==> src/rtl/mreq_pkg.sv <==
// Shared MREQ definitions: word-size encodings, executor states, Wishbone lane selects.
package mreq_pkg;

   localparam logic [1:0] MREQ_WSIZE_8  = 2'd0;
   localparam logic [1:0] MREQ_WSIZE_16 = 2'd1;
   localparam logic [1:0] MREQ_WSIZE_32 = 2'd2;

   typedef enum logic [1:0] {
      StIdle,
      StWdata,
      StBus,
      StRdout
   } mreq_state_e;

   localparam logic [3:0] WB_SEL_B0   = 4'b0001;
   localparam logic [3:0] WB_SEL_LO16 = 4'b0011;
   localparam logic [3:0] WB_SEL_HI16 = 4'b1100;
   localparam logic [3:0] WB_SEL_ALL  = 4'b1111;

   // Address increment per word; encodings 2 and 3 are both 32-bit.
   function automatic logic [31:0] addr_step(input logic [1:0] wsize);
      case (wsize)
         MREQ_WSIZE_8:  return 32'd1;
         MREQ_WSIZE_16: return 32'd2;
         default:       return 32'd4;
      endcase
   endfunction

endpackage

==> src/rtl/mreq_lane_align.sv <==
// Combinational Wishbone byte-lane handling: sel generation, write-data replication and
// read-data extraction from (wsize, addr[1:0]).
module mreq_lane_align
   import mreq_pkg::*;
(
   input  logic [1:0]  wsize,
   input  logic [1:0]  addr_lo,
   input  logic [31:0] wdata,
   input  logic [31:0] bus_rdata,
   output logic [3:0]  sel,
   output logic [31:0] bus_wdata,
   output logic [31:0] rdata
);

   logic [7:0]  rd_byte;
   logic [15:0] rd_half;

   always_comb begin
      case (addr_lo)
         2'd0:    rd_byte = bus_rdata[7:0];
         2'd1:    rd_byte = bus_rdata[15:8];
         2'd2:    rd_byte = bus_rdata[23:16];
         default: rd_byte = bus_rdata[31:24];
      endcase
      rd_half = addr_lo[1] ? bus_rdata[31:16] : bus_rdata[15:0];
   end

   // Unaligned low address bits are ignored: 16-bit looks only at addr[1], 32-bit at neither.
   always_comb begin
      sel       = WB_SEL_ALL;
      bus_wdata = wdata;
      rdata     = bus_rdata;
      case (wsize)
         MREQ_WSIZE_8: begin
            sel       = WB_SEL_B0 << addr_lo;
            bus_wdata = {4{wdata[7:0]}};
            rdata     = {24'h0, rd_byte};
         end
         MREQ_WSIZE_16: begin
            sel       = addr_lo[1] ? WB_SEL_HI16 : WB_SEL_LO16;
            bus_wdata = {2{wdata[15:0]}};
            rdata     = {16'h0, rd_half};
         end
         default: ;
      endcase
   end

endmodule

==> src/rtl/mreq_executor.sv <==
// MREQ consumer: runs one request as a series of Wishbone classic single-word cycles.
// Optional bus watchdog enabled by defining MREQ_EXEC_TIMEOUT_EN.
module mreq_executor
   import mreq_pkg::*;
#(
   parameter int unsigned TIMEOUT_CYCLES = 255
) (
   input  logic        i_clk,
   input  logic        i_rst_n,
   input  logic        i_mreq_valid,
   output logic        o_mreq_ready,
   input  logic        i_mreq_wr,
   input  logic        i_mreq_aincr,
   input  logic [1:0]  i_mreq_wsize,
   input  logic [7:0]  i_mreq_wcount,
   input  logic [31:0] i_mreq_addr,
   input  logic        i_wdata_valid,
   output logic        o_wdata_ready,
   input  logic [31:0] i_wdata,
   output logic        o_rdata_valid,
   input  logic        i_rdata_ready,
   output logic [31:0] o_rdata,
   output logic        o_wb_cyc,
   output logic        o_wb_stb,
   output logic        o_wb_we,
   output logic [29:0] o_wb_adr,
   output logic [3:0]  o_wb_sel,
   output logic [31:0] o_wb_dat,
   input  logic [31:0] i_wb_dat,
   input  logic        i_wb_ack,
   input  logic        i_wb_err,
   output logic        o_busy,
   output logic        o_err
);

   if (TIMEOUT_CYCLES == 0) begin : g_bad_timeout
      $error("TIMEOUT_CYCLES must be nonzero");
   end

   mreq_state_e state_q, state_d, next_word;

   logic        wr_q, aincr_q, err_q;
   logic [1:0]  wsize_q;
   logic [7:0]  count_q;
   logic [31:0] addr_q, wdata_q, rdata_q;
   logic [3:0]  lane_sel;
   logic [31:0] lane_wdata, lane_rdata;
   logic        tmo_hit, bus_fail, bus_done, advance;

`ifdef MREQ_EXEC_TIMEOUT_EN
   localparam int unsigned TmoW =
      ($clog2(TIMEOUT_CYCLES + 1) > 8) ? $clog2(TIMEOUT_CYCLES + 1) : 8;
   logic [TmoW-1:0] tmo_q;

   // Held at zero outside BUS, so every bus cycle starts counting from zero.
   always_ff @(posedge i_clk or negedge i_rst_n) begin
      if (!i_rst_n)               tmo_q <= '0;
      else if (state_q != StBus)  tmo_q <= '0;
      else                        tmo_q <= tmo_q + 1'b1;
   end

   assign tmo_hit = (state_q == StBus) && (tmo_q == TmoW'(TIMEOUT_CYCLES - 1));
`else
   assign tmo_hit = 1'b0;
`endif

   assign bus_fail  = i_wb_err | tmo_hit;
   assign bus_done  = (state_q == StBus) & (i_wb_ack | bus_fail);
   assign advance   = (bus_done & wr_q) | ((state_q == StRdout) & i_rdata_ready);
   assign next_word = (count_q == 8'd0) ? StIdle : (wr_q ? StWdata : StBus);

   mreq_lane_align u_lane_align (
      .wsize     (wsize_q),
      .addr_lo   (addr_q[1:0]),
      .wdata     (wdata_q),
      .bus_rdata (i_wb_dat),
      .sel       (lane_sel),
      .bus_wdata (lane_wdata),
      .rdata     (lane_rdata)
   );

   always_ff @(posedge i_clk or negedge i_rst_n) begin
      if (!i_rst_n) state_q <= StIdle;
      else          state_q <= state_d;
   end

   always_comb begin
      state_d = state_q;
      unique case (state_q)
         StIdle:  if (i_mreq_valid)  state_d = i_mreq_wr ? StWdata : StBus;
         StWdata: if (i_wdata_valid) state_d = StBus;
         StBus:   if (bus_done)      state_d = wr_q ? next_word : StRdout;
         StRdout: if (i_rdata_ready) state_d = next_word;
         default:                    state_d = StIdle;
      endcase
   end

   always_comb begin
      o_mreq_ready  = 1'b0;
      o_wdata_ready = 1'b0;
      o_wb_cyc      = 1'b0;
      o_wb_stb      = 1'b0;
      o_wb_we       = 1'b0;
      o_wb_sel      = 4'b0000;
      o_rdata_valid = 1'b0;
      unique case (state_q)
         StIdle:  o_mreq_ready = 1'b1;
         StWdata: o_wdata_ready = 1'b1;
         StBus: begin
            o_wb_cyc = 1'b1;
            o_wb_stb = 1'b1;
            o_wb_we  = wr_q;
            o_wb_sel = lane_sel;
         end
         StRdout: o_rdata_valid = 1'b1;
         default: ;
      endcase
   end

   assign o_busy   = (state_q != StIdle);
   assign o_err    = err_q;
   assign o_rdata  = rdata_q;
   assign o_wb_adr = addr_q[31:2];
   assign o_wb_dat = lane_wdata;

   always_ff @(posedge i_clk or negedge i_rst_n) begin
      if (!i_rst_n) begin
         wr_q    <= 1'b0;
         aincr_q <= 1'b0;
         wsize_q <= MREQ_WSIZE_8;
         count_q <= 8'd0;
         addr_q  <= 32'd0;
         wdata_q <= 32'd0;
         rdata_q <= 32'd0;
         err_q   <= 1'b0;
      end else begin
         if ((state_q == StIdle) && i_mreq_valid) begin
            wr_q    <= i_mreq_wr;
            aincr_q <= i_mreq_aincr;
            wsize_q <= i_mreq_wsize;
            count_q <= i_mreq_wcount;
            addr_q  <= i_mreq_addr;
            err_q   <= 1'b0;
         end
         if ((state_q == StWdata) && i_wdata_valid) wdata_q <= i_wdata;
         // A failed word is still counted; reads deliver zero in its place.
         if (bus_done) begin
            if (bus_fail) err_q <= 1'b1;
            if (!wr_q)    rdata_q <= bus_fail ? 32'd0 : lane_rdata;
         end
         if (advance && (count_q != 8'd0)) begin
            count_q <= count_q - 8'd1;
            if (aincr_q) addr_q <= addr_q + addr_step(wsize_q);
         end
      end
   end

endmodule

==> config.mk <==
export PLATFORM = ihp-sg13g2
export DESIGN_NAME = mreq_executor
export DESIGN_NICKNAME = d
export VERILOG_FILES = /design/src/rtl/mreq_pkg.sv /design/src/rtl/mreq_lane_align.sv /design/src/rtl/mreq_executor.sv
export SDC_FILE = /design/constraint.sdc
export NUM_CORES = 1
export LEC_CHECK = 0
export ABC_AREA = 1
export BUFFER_PORTS_ARGS = -buffer_cell sg13g2_buf_2
export CAP_MARGIN = 20
export CORE_MARGIN = 20
export CORE_UTILIZATION = 35
export CTS_BUF_LIST = sg13g2_buf_16
export CTS_CLUSTER_DIAMETER = 40
export DETAILED_ROUTE_END_ITERATION = 10
export HOLD_SLACK_MARGIN = 0.08
export PLACE_DENSITY_LB_ADDON = 0.12
export RECOVER_POWER = 100
export SETUP_SLACK_MARGIN = 0.4
export SYNTH_ARGS = -nofsm -noshare
export SYNTH_HDL_FRONTEND = slang
export SYNTH_SLANG_ARGS = --single-unit
==> constraint.sdc <==
create_clock -name i_clk -period 5.5 [get_ports i_clk]
set_clock_uncertainty 0.2 [all_clocks]
set_input_delay 1.1 -clock i_clk [delete_from_list [all_inputs] [get_ports i_clk]]
set_output_delay 1.1 -clock i_clk [all_outputs]
set_load 0.05 [all_outputs]
==> results.toml, run 1 <==
[run_status]
outcome = "finished, violations left"
violations = "fanout limit"

[power]
power.density_mw_per_mm2 = 304
clock_power_share = 0.170
p_int_w = 0.00246
vdd_drop_max_mv = 2.95
seqPwrFrac = 0.432
power_leakage_nw = 1090
p_total_w = 0.00401
swShare = 0.386
comb_power_share = 0.397
netSwitchingPower_w = 0.00155

[worst_setup_path]
r2r_start = "wsize_q[1]$_DFFE_PN0P_"
crit_type = "reg -> reg"
critPathArrivalTime_ps = 3380
critPathLaunch = "wsize_q[1]$_DFFE_PN0P_"
worstPathRequired_ps = 5400
cp-start-kind = "flip-flop"
cp_max_fo = 7
end_kind = "flip-flop"

[route]
viasPerCell = 5.74
drt_iter0_markers = 221
routedWlPerCell_um = 30.1
via_count = 5412
ant_nets = 0
wl_um = 28400
drtPass1Iterations = 4
route.detailed.drc = 0

[synthesis]
yosys_warnings = 1
yosys.area_share.simple = 0.195
synth_comb_area_leader = "simple AND/OR/NAND/NOR gates"
syn_inst = 717
yosys-top-cells-area = "dfrbpq_1 50%, nand2_1 8.1%, o21ai_1 6.8%"
syn_area_mm2 = 0.0108
ys_ff_latch = 111
synth-compound-area-share = 0.136
synth_mux_area_frac = 0.0555
synth_cell_type_count = 29
synth_seq_area_share = 0.504
synth_top_cell_by_area = "dfrbpq_1"
synth_top_cell_area_share = 0.504
syn_nets = 832
synth_area_per_cell_um2 = 15.0
synth-xor-area-share = 0.0121

[grt]
grtUsagemetal3 = 0.136
antenna_found_initial = 0
grt_overflow = 0
grt_max_degree = 17
grt_util_metal4 = 0
grt_pass1_vias = 5879
grt_pass1_wl_um = 41400
grt.total_usage = 0.0805
busiest_layer = "Metal2"
groute.layer.metal2.usage = 0.192

[sta]
grt_setup_unrepaired = "no"
period_share = 0.632
hold_viol = 0
fanout_violations = 1
setup_tns_ps = 0
timing.hold.ws_ps = 88.8
post-route-min-period_ps = 3480
setup_violations = 0
fmaxAchievable_mhz = 287
slew_violations = 0
max-slew-margin-rel = 0.834
worst_slew_pin_slew_ps = 417

[floorplanning]
dieArea_mm2 = 0.0465
die-width_um = 216
io_pins = 221
nWellTaps = 0
core-area_mm2 = 0.0298
die_h_um = 216
num_rows = 45
start_util = 0.362

[final_layout]
finalCoreUtilization = 0.442
final_common_cell = "buf_1"
mostFrequentLayoutCells = "163 x buf_1, 120 x nand2_1, 111 x dfrbpq_1, 111 x buf_2, 89 x inv_1"
syn_to_final_growth_pct = 22.2
design_area_mm2 = 0.0132
fin_nets = 1059
fillCellCount = 1930
drive_above_1_share = 0.143
antenna_cells = 0

[job]
cap_violations = 0

[clock_network]
ctsResizeCount = 0
path_clk_slew_ps = 30
numCtsBuffers = 17
hold_buffers = 0
cts_max_level = 4
cts-root-buf = "buf_16"
postCtsSetupRepairBufs = 0
clk_latency_ps = 220
cts.sinks = 111
clockBufferDepth = 2
cts_tree = "built"

[placed_design]
numPortBuffers = 220
dp_hpwl_um = 23400
gp_congestion = 0.540
dpl_cell_area_mm2 = 0.0126

[hold_path]
hold_path.class = "reg -> reg"
min_from = "o_rdata[4]$_DFFE_PN0P_"
-- state kept, by name (all words and copies together) (netlist names), 2 cells and up --
| name | count |
|---|---|
| o_rdata | 32 |
| count_q | 8 |
| wsize_q | 2 |
| addr_q | 32 |
| state_q | 2 |
| wdata_q | 32 |
-- logic make-up (layout without fill, tap and decap cells) --
kind of cell,after synthesis,count (layout)
AO/OA/AOI/OAI,148,148
XOR/XNOR,9,9
buffers and inverters,158,384
flip-flops,111,111
multiplexers,33,33
AND/OR/NAND/NOR,258,258
-- final cells by class --
class / instances / area [um2] / share of cell area
clock inverters: 1 / 5.44 / 0.000413
clock buffers: 17 / 771 / 0.0585
flip-flops and latches: 111 / 5440 / 0.412
multi-input cells: 448 / 4260 / 0.323
inverters: 92 / 519 / 0.0394
repair buffers: 274 / 2190 / 0.166
-- layer usage --
layer / routed length (um) / part of all wire
Metal5: 4 / 0.00014
Metal4: 193 / 0.0068
Metal3: 13500 / 0.48
Metal2: 14600 / 0.52
-- power groups by stage --
| stage | Clock [W] | Sequential, W | Combinational (W) |
|---|---|---|---|
| 2_1_floorplan | 0 | 0.00181 | 0.00113 |
| 3_3_place_gp | 0 | 0.00175 | 0.00169 |
| 3_5_place_dp | 0 | 0.00175 | 0.00169 |
| 4_1_cts | 0.000696 | 0.00174 | 0.00169 |
| 5_1_grt | 0.000724 | 0.00177 | 0.00173 |
| 6_report | 0.000683 | 0.00173 | 0.00159 |
-- worst max-delay path, cell delays in order, from the launching register on --
cell and delay, ps:
dfrbpq_1 310, nor2_1 130, nand2_1 100, nand4_1 190, nor3_1 240, nand4_1 220, nor3_1 170, nand4_1 290
nor3_1 390, nand4_1 380, nor3_1 410, inv_2 90, o21ai_1 100, nand3_1 110, nand2_1 50
-- cells in the mapped netlist (all sizes together) --
master and instances:
nand2b 6, xnor2 6, a221oi 8, nor2b 4
and3 2, xor2 3, a21o 7, nand4 5
nor3 11, and2 2, nand3 50, a22oi 29
a21oi 23, o21ai 81, nand2 123, nand3b 4
mux2 33, buf 66, nor2 51, inv 92
dfrbpq 111
-- worst paths after layout --
check                                    endpoint  slack [ps]  depth (start not counted)
max in group asynchronous     addr_q[3]$_DFF_PN0_        3230                          4
max                          addr_q[29]$_DFF_PN0_        2020                         14
min reg2reg                o_rdata[4]$_DFFE_PN0P_          90                          2
max reg2reg                  addr_q[29]$_DFF_PN0_        2020                         14
min                        o_rdata[4]$_DFFE_PN0P_          90                          2
min in group asynchronous  wdata_q[5]$_DFFE_PN0P_         980                          1
-- stage by stage --
step           setup slack [ps]  std cells
6_report                   2020        943
5_1_grt                    1590        943
4_1_cts                    2440        943
3_5_place_dp               2350        925
3_3_place_gp               2480        925
2_1_floorplan              2810        717
Note: power is estimated with default switching activity, not from simulation.
==> run 2: changes to the inputs <==
==> constraint.sdc (replaced) <==
create_clock -name i_clk -period 3.6 [get_ports i_clk]
set_clock_uncertainty 0.2 [all_clocks]
set_input_delay 0.72 -clock i_clk [delete_from_list [all_inputs] [get_ports i_clk]]
set_output_delay 0.72 -clock i_clk [all_outputs]
set_load 0.05 [all_outputs]
==> run 2 against run 1 <==
- the flow still finishes with violations (fanout limit)
- clock-buffer cell count did not move
- wire length fell by 0.66%
- via count fell by 1.2%
- cell area rose by 0.33%
- sequential share of layout area fell by 0.14 points
- die area did not move
- sequential cell count did not move
- largest cell class unchanged
==> results.toml, run 2 (synthesis gave the netlist of run 1 again) <==
[clock_network]
numCtsBuffers = 17
cts.sinks = 111
clk_latency_ps = 220
path_clk_slew_ps = 30
cts_max_level = 4
cts_tree = "built"
clockBufferDepth = 2
cts-root-buf = "buf_16"
ctsResizeCount = 0

[worst_setup_path]
cp-start-kind = "flip-flop"
worstPathRequired_ps = 3500
cpMostUsedCell = "nand4_1"
max_stage_delay_ps = 290
crit_type = "reg -> reg"
reg2reg_to = "addr_q[29]$_DFF_PN0_"
worst_path_max_delay_cell = "dfrbpq_1"
end_kind = "flip-flop"
critPathArrivalTime_ps = 2790
worstPathCellList = "nor2_1, nand2_1, nand4_1, nor3_1, nand4_1, nor3_1, nand4_1, nor3_2, nand4_1, buf_1, nor3_2, inv_1, o21ai_1, nand3_1, nand2_1"
setup.worst_path.end = "addr_q[29]$_DFF_PN0_"
r2r_slack_ps = 710
cp_max_fo = 7
rr_worst_depth = 15
r2r_start = "wsize_q[1]$_DFFE_PN0P_"
critPathLaunch = "wsize_q[1]$_DFFE_PN0P_"

[grt]
grt_overflow = 0
grt_pass1_wl_um = 41200
grt_max_degree = 17
antenna_found_initial = 0
grt_pass1_vias = 5731
grt.total_usage = 0.0803

[sta]
fmaxAchievable_mhz = 346
hold_viol = 0
max-slew-margin-rel = 0.841
period_share = 0.803
post-route-min-period_ps = 2890
setup_violations = 0
slew_violations = 0
setup_tns_ps = 0
fanout_violations = 1
worst_slew_pin_slew_ps = 399
grt_setup_unrepaired = "no"

[run_status]
outcome = "finished, violations left"
violations = "fanout limit"

[job]
cap_violations = 0

[final_layout]
fin_nets = 1064
finalCoreUtilization = 0.444
final_common_cell = "buf_1"
drive_above_1_share = 0.142
syn_to_final_growth_pct = 22.6
fin_cells = 948
antenna_cells = 0
mostFrequentLayoutCells = "167 x buf_1, 122 x nand2_1, 112 x buf_2, 111 x dfrbpq_1, 90 x inv_1"

[power]
swShare = 0.385
seqPwrFrac = 0.432
p_int_w = 0.00376
power_leakage_nw = 1080
power.density_mw_per_mm2 = 462
netSwitchingPower_w = 0.00235
clock_power_share = 0.170
comb_power_share = 0.398
vdd_drop_max_mv = 6.62

[route]
wl_metal3_um = 13500
routedWlPerCell_um = 29.7
viasPerCell = 5.64
drtPass1Iterations = 4
wl_um = 28200
via_count = 5348
routed-wl-metal4_um = 196
drt_iter0_markers = 259
wl_metal2_um = 14400
ant_nets = 0
route.detailed.drc = 0

[floorplanning]
nWellTaps = 0
num_rows = 45
core-area_mm2 = 0.0298
dieArea_mm2 = 0.0465
io_pins = 221
start_util = 0.362
die-width_um = 216
die_h_um = 216

[hold_path]
whs_path_depth = 2
hold_path.class = "reg -> reg"

[placed_design]
gp_congestion = 0.541
numPortBuffers = 220
dp_hpwl_um = 23600
dp_cells = 928
[run 2: stage by stage]
step	cell area (um2)	total power [W]	hold slack [ps]	setup slack [ps]
6_report	13200	0.00611	85.7	709
5_1_grt	13200	0.00644	103	315
4_1_cts	13400	0.00631	89.7	661
3_5_place_dp	12700	0.00526	80.8	665
3_3_place_gp	12700	0.00526	80.0	758
2_1_floorplan	10800	0.00449	70.9	1290
[run 2: critical path, delay by kind of cell, from the launching register on]
kind,cells,cell delay [ps]
compound gates,1,110
buf+inv,2,210
flops,1,290
simple gates,12,1980
[run 2: metal layers]
metal | GRT usage | part of all wire | vias to the layer above
Metal1 | - | - | 2889
Metal5 | 0 | 0 | -
Metal3 | 0.139 | 0.48 | 40
Metal2 | 0.187 | 0.51 | 2419
Metal4 | 0 | 0.0070 | 0
[run 2: layout make-up]
| type | count | area (um2) |
|---|---|---|
| flip-flops and latches | 111 | 5440 |
| clock buffers | 17 | 771 |
| repair buffers | 279 | 2230 |
| clock inverters | 1 | 5.44 |
| fillers | 1951 | 16600 |
| multi-input cells | 448 | 4270 |
| inverters | 92 | 517 |
[run 2: worst min-delay path by stage]
stage	from	end
3_5_place_dp	o_rdata[11]$_DFFE_PN0P_	o_rdata[11]$_DFFE_PN0P_
6_report	o_rdata[6]$_DFFE_PN0P_	o_rdata[6]$_DFFE_PN0P_
2_1_floorplan	count_q[7]$_DFFE_PN0P_	count_q[7]$_DFFE_PN0P_
5_1_grt	o_rdata[6]$_DFFE_PN0P_	o_rdata[6]$_DFFE_PN0P_
3_3_place_gp	o_rdata[13]$_DFFE_PN0P_	o_rdata[13]$_DFFE_PN0P_
4_1_cts	o_rdata[11]$_DFFE_PN0P_	o_rdata[11]$_DFFE_PN0P_
[run 2: timing repair]
item	4_1_cts	5_1_grt
hold buffers	0	0
endpoints found under the setup margin	0	5
setup buffers	0	2
[run 2: power groups by stage]
stage	clock network [W]	logic, W	registers, W
2_1_floorplan	0	0.00173	0.00276
3_3_place_gp	0	0.00259	0.00267
3_5_place_dp	0	0.00259	0.00267
4_1_cts	0.00106	0.00260	0.00266
5_1_grt	0.00109	0.00265	0.00270
6_report	0.00104	0.00243	0.00264
==> run 3: changes to the inputs <==
==> constraint.sdc (replaced) <==
create_clock -name i_clk -period 2.65 [get_ports i_clk]
set_clock_uncertainty 0.2 [all_clocks]
set_input_delay 0.53 -clock i_clk [delete_from_list [all_inputs] [get_ports i_clk]]
set_output_delay 0.53 -clock i_clk [all_outputs]
set_load 0.05 [all_outputs]
==> run 3 against run 2 <==
- the flow still finishes with violations (fanout limit)
- sequential power grew 36%
- clock power grew 35%
- via count grew 6.0%
- non-clock buffer count grew 43
- cell area grew 3.1%
- combinational power grew 40%
- setup slack lost 470 ps
- critical endpoint is now addr_q[10]$_DFF_PN0_
==> results.toml, run 3 (synthesis gave the netlist of run 1 again) <==
[placed_design]
dp_hpwl_um = 23800
numPortBuffers = 220
gp_congestion = 0.539
pre_cts_ws_ps = 81.6
dpl_cell_area_mm2 = 0.0127

[worst_setup_path]
cp_num_buf_inv = 15
r2r_slack_ps = 240
r2r_start = "wsize_q[1]$_DFFE_PN0P_"
cp-start-kind = "flip-flop"
cpMostUsedCell = "buf_1"
cp_top_family = "buffers and inverters"
worst_path_max_delay_cell = "dfrbpq_1"
worstPathCellList = "nor2_2, nand2_2, nand4_1, buf_1, nor3_2, nand4_1, buf_1, buf_1, buf_1, buf_2, buf_1, buf_2, buf_1, buf_1, buf_1, buf_1, buf_1, buf_1, buf_1, buf_1, nor2_2, o21ai_1, a221oi_1"
setup.worst_path.end = "addr_q[10]$_DFF_PN0_"
critPathLaunch = "wsize_q[1]$_DFFE_PN0P_"
critPathArrivalTime_ps = 2290
reg2reg_to = "addr_q[10]$_DFF_PN0_"
max_stage_delay_ps = 250
cp_max_fo = 3
end_kind = "flip-flop"
crit_type = "reg -> reg"
worst-path-stages = 23
rr_worst_depth = 23
worstPathRequired_ps = 2520

[clock_network]
numCtsBuffers = 17
clockBufferDepth = 2
clk_latency_ps = 230
path_clk_slew_ps = 30
cts-root-buf = "buf_16"
cts_max_level = 4
cts_tree = "built"
cts.sinks = 111

[floorplanning]
die-width_um = 216
io_pins = 221
die_h_um = 216
dieArea_mm2 = 0.0465
num_rows = 45
start_util = 0.362
nWellTaps = 0
core-area_mm2 = 0.0298

[run_status]
outcome = "finished, violations left"
violations = "fanout limit"

[sta]
grt_setup_unrepaired = "yes"
setup_slack_ps = 239
fanout_violations = 1
post-route-min-period_ps = 2410
slew_violations = 0
period_share = 0.910
max-slew-margin-rel = 0.838
setup_violations = 0
setup_tns_ps = 0
worst_slew_pin_slew_ps = 407
hold_viol = 0
fmaxAchievable_mhz = 415

[final_layout]
antenna_cells = 0
finalCoreUtilization = 0.458
drive_above_1_share = 0.160
syn_to_final_growth_pct = 26.4
fin_nets = 1107
final_common_cell = "buf_1"
design_area_mm2 = 0.0136
mostFrequentLayoutCells = "201 x buf_1, 118 x buf_2, 117 x nand2_1, 109 x dfrbpq_1, 89 x inv_1"

[grt]
grt_pass1_vias = 6060
grt_max_degree = 17
grt_pass1_wl_um = 42300
grt.total_usage = 0.0822
antenna_found_initial = 0
grt_overflow = 0

[hold_path]
hold_path.class = "reg -> reg"

[route]
via_count = 5669
wl_um = 29200
route.detailed.drc = 0
ant_nets = 0
drtPass1Iterations = 4
routedWlPerCell_um = 29.5
viasPerCell = 5.72
drt_iter0_markers = 181

[job]
cap_violations = 0

[power]
vdd_drop_max_mv = 7.27
power.density_mw_per_mm2 = 616
power_leakage_nw = 1070
## run 3: cell types whose count changed in the layout (fill, tap and decap cells not counted), moves of 2 or more
cell and delta:
buf_1 +34, buf_2 +6, buf_4 +2, dfrbpq_1 -2, dfrbpq_2 +2, inv_4 +2, nand2_1 -5, nand2_2 +5
nor2_1 -6, nor2_2 +6
## run 3: metal layers
metal	track usage	vias to the layer above	wire length, um
Metal5	0	-	2
Metal4	0	2	378
Metal3	0.142	79	13900
Metal2	0.192	2605	15000
Metal1	-	2983	-
## run 3: per-stage QoR
stage	std cells	hold WS (ps)	total power, W
final	991	88.5	0.00840
after CTS	986	90.1	0.00862
after global placement	936	81.2	0.00716
after global routing	991	108	0.00884
after detailed placement	936	81.2	0.00715
after floorplan	717	70.9	0.00609
## run 3: worst min path at each step
stage | start | to | slack, ps | cells past startpoint
3_5_place_dp | o_rdata[6]$_DFFE_PN0P_ | o_rdata[6]$_DFFE_PN0P_ | 80 | 2
5_1_grt | o_rdata[17]$_DFFE_PN0P_ | o_rdata[17]$_DFFE_PN0P_ | 110 | 2
6_report | o_rdata[6]$_DFFE_PN0P_ | o_rdata[6]$_DFFE_PN0P_ | 90 | 2
2_1_floorplan | count_q[7]$_DFFE_PN0P_ | count_q[7]$_DFFE_PN0P_ | 70 | 2
4_1_cts | o_rdata[6]$_DFFE_PN0P_ | o_rdata[6]$_DFFE_PN0P_ | 90 | 2
3_3_place_gp | o_rdata[4]$_DFFE_PN0P_ | o_rdata[4]$_DFFE_PN0P_ | 80 | 2
## run 3: worst reg2reg max path: stages (launching register included)
cell	delay (ps)
dfrbpq_1	250
nor2_2	70
nand2_2	40
nand4_1	80
buf_1	100
nor3_2	100
nand4_1	150
buf_1	110
buf_1	70
buf_1	60
buf_2	70
buf_1	70
buf_2	70
buf_1	70
buf_1	70
buf_1	60
buf_1	70
buf_1	70
buf_1	70
buf_1	60
buf_1	100
nor2_2	60
o21ai_1	80
a221oi_1	130
## run 3: what timing repair did
item / in CTS / in global routing
setup endpoints to repair: 14 / 49
pin swaps: 10 / 13
setup buffers: 32 / 5
cloned: 0 / 0
gates resized for setup: 10 / 22
hold buffers: 0 / 0
## run 3: layout make-up
class,instances,area (um2)
clock buffers,17,771
clock inverters,1,5.44
fillers,1885,16200
inverters,92,526
multi-input cells,448,4310
flip-flops and latches,111,5440
repair buffers,322,2580
## run 3: power breakdown
| group | switching, W | internal (W) |
|---|---|---|
| Sequential | 0.000332 | 0.00326 |
| Clock | 0.000476 | 0.000926 |
| Combinational | 0.00243 | 0.000971 |
